## src/rtl/segment_swapchain_pkg.sv

```systemverilog
// Shared types for the segment swap controller: transition modes and FSM states.
package segment_swapchain_pkg;

  typedef enum logic [7:0] {
    TRANSITION_MODE_SYNC_IDX  = 8'h00,
    TRANSITION_MODE_SYS_TIME  = 8'h01,
    TRANSITION_MODE_GPIO      = 8'h02,
    TRANSITION_MODE_EXT       = 8'hF0,
    TRANSITION_MODE_IMMEDIATE = 8'hFF
  } transition_mode_t;

  typedef enum logic [1:0] {
    RUN,
    WAIT_TRIG,
    STOPPED
  } swapchain_state_t;

  function automatic logic mode_known(logic [7:0] mode);
    case (mode)
      TRANSITION_MODE_SYNC_IDX,
      TRANSITION_MODE_SYS_TIME,
      TRANSITION_MODE_GPIO,
      TRANSITION_MODE_EXT,
      TRANSITION_MODE_IMMEDIATE: return 1'b1;
      default:                   return 1'b0;
    endcase
  endfunction

endpackage

```

## src/rtl/segment_swapchain_trigger.sv

```systemverilog
// Trigger evaluation for a pending segment swap: GPIO edge detect plus mode-selected compare.
module swapchain_trigger
  import segment_swapchain_pkg::*;
#(
  parameter int NumGpio      = 4,
  parameter int SysTimeWidth = 56
) (
  input  logic                    clk_i,
  input  logic                    rst_ni,
  input  logic [7:0]              mode_i,
  input  logic [63:0]             value_i,
  input  logic [SysTimeWidth-1:0] sys_time_i,
  input  logic [NumGpio-1:0]      gpio_i,
  input  logic                    idx_wrap_i,
  output logic                    fire_o
);

  localparam int GpioIdxW = (NumGpio > 1) ? $clog2(NumGpio) : 1;

  logic [NumGpio-1:0]  gpio_q;
  logic [GpioIdxW-1:0] gpio_sel;
  logic                unused_value;

  // Sampled every cycle so a level already high when a request is latched never counts as an edge.
  always_ff @(posedge clk_i or negedge rst_ni) begin
    if (!rst_ni) begin
      gpio_q <= '0;
    end else begin
      gpio_q <= gpio_i;
    end
  end

  assign gpio_sel     = value_i[GpioIdxW-1:0];
  assign unused_value = ^value_i;

  always_comb begin
    fire_o = 1'b0;
    case (mode_i)
      TRANSITION_MODE_SYNC_IDX,
      TRANSITION_MODE_EXT:      fire_o = idx_wrap_i;
      TRANSITION_MODE_SYS_TIME: fire_o = (sys_time_i >= value_i[SysTimeWidth-1:0]);
      TRANSITION_MODE_GPIO:     fire_o = gpio_i[gpio_sel] & ~gpio_q[gpio_sel];
      default:                  fire_o = 1'b0;
    endcase
  end

endmodule

```

## src/rtl/segment_swapchain.sv

```systemverilog
// Segment swap controller: request latch, trigger wait, repeat counting and EXT auto-advance.
module segment_swapchain
  import segment_swapchain_pkg::*;
#(
  parameter int  NumSegment   = 2,
  parameter int  RepWidth     = 16,
  parameter int  NumGpio      = 4,
  parameter int  SysTimeWidth = 56,
  localparam int SegW         = $clog2(NumSegment)
) (
  input  logic                    CLK,
  input  logic                    RST_N,
  input  logic                    REQ_VALID,
  input  logic [SegW-1:0]         REQ_SEGMENT,
  input  logic [RepWidth-1:0]     REQ_REP,
  input  logic [7:0]              REQ_TRANSITION_MODE,
  input  logic [63:0]             REQ_TRANSITION_VALUE,
  input  logic [SysTimeWidth-1:0] SYS_TIME,
  input  logic [NumGpio-1:0]      GPIO_IN,
  input  logic                    IDX_WRAP,
  output logic [SegW-1:0]         SEGMENT,
  output logic                    UPDATE,
  output logic                    STOP,
  output logic                    BUSY,
  output logic                    ERR
);

  localparam logic [RepWidth:0] CntOne  = (RepWidth+1)'(1);
  localparam logic [SegW-1:0]   SegOne  = SegW'(1);
  localparam logic [SegW-1:0]   SegLast = SegW'(NumSegment - 1);

  swapchain_state_t    state_q;
  logic [SegW-1:0]     seg_q, pend_seg_q, next_seg;
  logic [RepWidth-1:0] rep_q, pend_rep_q;
  logic [7:0]          mode_q, pend_mode_q;
  logic [63:0]         pend_val_q;
  logic [RepWidth:0]   cnt_q, cnt_inc;
  logic                update_q, stop_q, busy_q, err_q;
  logic                seg_ok, req_ok, fire, rep_inf, count_en, wrap_done;

  swapchain_trigger #(
    .NumGpio      (NumGpio),
    .SysTimeWidth (SysTimeWidth)
  ) u_trigger (
    .clk_i      (CLK),
    .rst_ni     (RST_N),
    .mode_i     (pend_mode_q),
    .value_i    (pend_val_q),
    .sys_time_i (SYS_TIME),
    .gpio_i     (GPIO_IN),
    .idx_wrap_i (IDX_WRAP),
    .fire_o     (fire)
  );

  always_comb begin
    seg_ok = 1'b0;
    for (int i = 0; i < NumSegment; i++) begin
      if (REQ_SEGMENT == SegW'(i)) seg_ok = 1'b1;
    end
  end

  assign req_ok    = seg_ok && mode_known(REQ_TRANSITION_MODE);
  assign rep_inf   = &rep_q;
  assign count_en  = IDX_WRAP && !rep_inf && !stop_q && (state_q != STOPPED);
  assign cnt_inc   = cnt_q + CntOne;
  assign wrap_done = (cnt_inc == ({1'b0, rep_q} + CntOne));
  assign next_seg  = (seg_q == SegLast) ? '0 : seg_q + SegOne;

  // A valid request always wins; otherwise a trigger commit swallows any same-cycle wrap.
  always_ff @(posedge CLK or negedge RST_N) begin
    if (!RST_N) begin
      state_q     <= RUN;
      seg_q       <= '0;
      rep_q       <= '1;
      mode_q      <= TRANSITION_MODE_SYNC_IDX;
      cnt_q       <= '0;
      pend_seg_q  <= '0;
      pend_rep_q  <= '1;
      pend_mode_q <= TRANSITION_MODE_SYNC_IDX;
      pend_val_q  <= '0;
      update_q    <= 1'b0;
      stop_q      <= 1'b0;
      busy_q      <= 1'b0;
      err_q       <= 1'b0;
    end else begin
      update_q <= 1'b0;
      err_q    <= 1'b0;
      if (REQ_VALID && req_ok) begin
        if (REQ_TRANSITION_MODE == TRANSITION_MODE_IMMEDIATE) begin
          seg_q    <= REQ_SEGMENT;
          rep_q    <= REQ_REP;
          mode_q   <= REQ_TRANSITION_MODE;
          cnt_q    <= '0;
          stop_q   <= 1'b0;
          busy_q   <= 1'b0;
          update_q <= 1'b1;
          state_q  <= RUN;
        end else begin
          pend_seg_q  <= REQ_SEGMENT;
          pend_rep_q  <= REQ_REP;
          pend_mode_q <= REQ_TRANSITION_MODE;
          pend_val_q  <= REQ_TRANSITION_VALUE;
          busy_q      <= 1'b1;
          state_q     <= WAIT_TRIG;
        end
      end else begin
        err_q <= REQ_VALID;
        if (state_q == WAIT_TRIG && fire) begin
          seg_q    <= pend_seg_q;
          rep_q    <= pend_rep_q;
          mode_q   <= pend_mode_q;
          cnt_q    <= '0;
          stop_q   <= 1'b0;
          busy_q   <= 1'b0;
          update_q <= 1'b1;
          state_q  <= RUN;
        end else if (count_en) begin
          if (!wrap_done) begin
            cnt_q <= cnt_inc;
          end else if (state_q == RUN && mode_q == TRANSITION_MODE_EXT) begin
            seg_q    <= next_seg;
            cnt_q    <= '0;
            update_q <= 1'b1;
          end else begin
            stop_q <= 1'b1;
            if (state_q == RUN) state_q <= STOPPED;
          end
        end
      end
    end
  end

  assign SEGMENT = seg_q;
  assign UPDATE  = update_q;
  assign STOP    = stop_q;
  assign BUSY    = busy_q;
  assign ERR     = err_q;

endmodule

```

## config.mk

```make
export PLATFORM = ihp-sg13g2
export DESIGN_NAME = segment_swapchain
export DESIGN_NICKNAME = d
export VERILOG_FILES = /design/src/rtl/segment_swapchain_pkg.sv /design/src/rtl/segment_swapchain_trigger.sv /design/src/rtl/segment_swapchain.sv
export SDC_FILE = /design/constraint.sdc
export NUM_CORES = 1
export LEC_CHECK = 0
export BUFFER_PORTS_ARGS = -buffer_cell sg13g2_buf_1
export CAP_MARGIN = 20
export CELL_PAD_IN_SITES_DETAIL_PLACEMENT = 0
export CELL_PAD_IN_SITES_GLOBAL_PLACEMENT = 2
export CORE_ASPECT_RATIO = 2
export CORE_MARGIN = 20
export CORE_UTILIZATION = 37
export DETAILED_ROUTE_END_ITERATION = 12
export PLACE_DENSITY = 0.92
export SETUP_SLACK_MARGIN = 0.5
export SLEW_MARGIN = 20
export SYNTH_ARGS = -nofsm -noshare
export SYNTH_HDL_FRONTEND = slang
export SYNTH_SLANG_ARGS = --single-unit
export TNS_END_PERCENT = 100
```

## constraint.sdc

```tcl
create_clock -name CLK -period 2 [get_ports CLK]
set_input_delay 0.1 -clock CLK [delete_from_list [all_inputs] [get_ports CLK]]
set_output_delay 0.1 -clock CLK [all_outputs]
set_load 0.02 [all_outputs]
```

==> run metrics <==
largest stage delay on the critical path 0.25 ns; transition time of the tightest slew-check pin 0.287 ns; gate count after technology mapping 872; clock insertion delay at the later pin of the skew report 0.38 ns; last weighted congestion value of the routability-driven placer 0.561; fraction of final layout cells with drive strength greater than 1 0.123; Post-Synthesis Cell Area 14100 um2; hold path depth 3; critical path launch point type flip-flop; final number of setup-violating endpoints 0; antenna viol nets, final 0; total overflow reported by the global router 0; number of storage elements in the synthesis netlist 133; post-synthesis area per instance 16.2 um2; buffers added on ports roughly 150; DRT Wirelength 34600 um; worst hold endpoint pend_mode_q[4]; # fillers 2041; Crit-path slowest cell and4_2; Final Hold Violating Endpoints 0; failing checks max-fanout violations; number of cells in the design after placement 1130; wire per inst 26.7 um; number of DRC markers after the initial detailed-route iteration 517; startpoint of the most critical register-to-register path cnt_q[1]; unrepaired setup endpoints after global routing yes; Worst Setup End Kind flip-flop; number of buffers inserted during clock tree synthesis 49; post-route fraction of the period consumed by the critical path 0.999; fin. max-slew vios 0; maximum frequency from static timing analysis 0.501 GHz; # diodes 0; largest area contributor in the netlist dfrbpq_1; # rows 72; count of non-filler cells in the finished layout 1295; Worst Hold Margin 0.0671 ns; run status finished, violations left; area added between synthesis and finish 39.5%; hold crit path type primary input to flip-flop; maximum level of the CTS H-tree 5; via-per-instance ratio 5.94; relative max-transition margin 0.886; global router's overall resource usage 0.0843; die span in y 316 um; first-pass GRT wire length 52700 um; prevailing post-synth register cell dfrbpq_1; sequential fraction of the synthesis area 0.463; antenna violations before repair 0; count of different cell masters after synthesis 34; Core Area ~37000 um2; via total after detailed routing approximately 7700; starting density of the core 0.376; Synth top area share 0.463; final sum of negative setup slack 0 ns; number of tap cells added at floorplan 0; R2R depth 13; overall die width 178 um; endpoint of the most critical register-to-register path cnt_q[10]; # IOs roughly 160; max-fanout violation count 1; worst path arrival time around 2.3 ns; Worst Setup Path Type flip-flop to flip-flop; pwr dens 567 nW/um2; Syn Nets approximately 1000; setup slack, reg-to-reg 0.003 ns; leakage power total 1280 nW; Critical Path RT 2.25 ns; maximum resistive drop on vdd 0.00579 V; cell-by-cell listing of the critical path and4_2 > nand4_1 > xnor2_1 > xnor2_1 > nand4_1 > nor4_2 > and2_2 > nor3_2 > buf_2 > buf_8 > buf_1 > a22oi_1 > o21ai_1; Num Clock Sinks 133; main area contributors after synthesis dfrbpq_1 (46%), mux2_1 (7.6%), o21ai_1 (4.9%), a21oi_1 (3.4%), nand2_1 (3.3%); post-DP HPWL 27200 um; Synth Warn # 1; Max Clock Skew 0.0107 ns; Net count, final 1444; # DRC 0; highest net fanout along the worst path 8; DRT Pass-1 Iters 5; via count of the first global-routing pass 7623; die outline area around 56000 um2; TritonCTS clock tree built; Min Clock Period, post-route 2.00 ns; count leader, synth dfrbpq_1; maximum number of pins on one net before global-route repair 17; max cap viols 0; Longest Clk Path Bufs 3; start point of the worst hold path REQ_TRANSITION_MODE[6]; top cells by count, synth dfrbpq_1 (133), o21ai_1 (76), nand2_1 (64), nor2_1 (64), mux2_1 (59); cell at the root of the clock tree buf_8; clock slew at reported path FFs 0.02 ns
==> metal layers <==
metal	routed length (um)	track usage	up-vias
Metal1	-	-	3983
Metal3	12000	0.105	259
Metal2	20400	0.242	3454
Metal4	2200	0.00641	0
Metal5	0	0	-
==> how the worst max path moves through the flow <==
stage          depth (start not counted)        end      from  slack, ns
6_report                              13  cnt_q[10]  cnt_q[1]      0.003
5_1_grt                               11  cnt_q[13]  cnt_q[1]      -0.13
4_1_cts                               13   cnt_q[1]  rep_q[4]       0.06
3_3_place_gp                          12     UPDATE  rep_q[1]      -0.04
2_1_floorplan                         14  cnt_q[10]  rep_q[1]       0.22
3_5_place_dp                          12  cnt_q[10]  rep_q[1]      -0.05
==> metrics by stage <==
| stage | power [mW] | area (um2) | setup WS (ns) | utilization |
|---|---|---|---|---|
| final | 11.1 | 19700 | 0.00264 | 0.524 |
| after global routing | 11.7 | 19700 | -0.133 | 0.524 |
| after CTS | 11.1 | 19400 | 0.0569 | 0.517 |
| after detailed placement | 7.44 | 16100 | -0.0453 | 0.429 |
| after global placement | 7.41 | 16100 | -0.0388 | 0.429 |
| after floorplan | 6.68 | 14300 | 0.218 | - |
==> cells in the final DEF, fill, tap and decap left out, types with 9 or more instances in the layout <==
cell type,synthesis,routed
a21o_1,10,10
a21oi_1,53,47
a221oi_1,18,18
a22oi_1,12,12
and2_1,21,20
buf_1,29,286
buf_16,0,22
buf_2,17,32
buf_8,4,49
dfrbpq_1,133,124
dfrbpq_2,0,9
dlygate4sd3_1,0,80
inv_1,53,58
mux2_1,59,59
nand2_1,64,51
nand2_2,2,15
nand2b_1,45,45
nand3_1,31,31
nand4_1,20,20
nor2_1,64,62
nor2b_1,29,28
nor3_1,17,14
nor4_1,19,14
nor4_2,4,9
o21ai_1,76,76
xnor2_1,32,32
xor2_1,19,19
==> power breakdown <==
part           internal, mW  switching (mW)
clock                  2.38           0.996
sequential             4.55           0.319
combinational          1.45            1.44
total                  8.38            2.76
==> sequential cells by signal (all words and copies together), names as in the netlist <==
| register | count |
|---|---|
| u_trigger.gpio_q | 4 |
| pend_mode_q | 8 |
| UPDATE | 1 |
| pend_seg_q | 1 |
| pend_rep_q | 16 |
| STOP | 1 |
| SEGMENT | 1 |
| rep_q | 16 |
| cnt_q | 17 |
| BUSY | 1 |
| ERR | 1 |
| pend_val_q | 56 |
| state_q | 2 |
| mode_q | 8 |
==> worst max-delay path: cells and delay by family, from the launching register on <==
family                 cells  cell delay [ns]
XOR/XNOR                   2             0.35
buffers and inverters      3             0.26
flip-flops                 1             0.19
AO/OA/AOI/OAI              2             0.14
AND/OR/NAND/NOR            6             0.93
==> cell type report <==
type                            instances  area, um2  area share
Clock inverter                          5       27.2     0.00139
Clock buffer                           50       1510      0.0769
Sequential cell                       133       6530       0.332
Inverter                               53        288      0.0147
Multi-Input combinational cell        630       6900       0.351
Timing Repair Buffer                  424       4390       0.223
==> repair_timing <==
action	4_1_cts	5_1_grt
hold buffers	80	0
setup endpoints to repair	47	54
pin swaps	44	14
resized for setup	45	20
endpoints found under the hold margin	89	0
setup buffers	24	6
==> logic make-up after synthesis <==
family	after synthesis	synth area share
xor gates and xnor gates	51	0.0526
muxes	60	0.0787
and+or+nand+nor	350	0.227
DFF	133	0.463
buffers and inverters	109	0.0593
AOI/OAI and AO/OA	169	0.120
No activity file was read; power rests on OpenSTA's default activity.
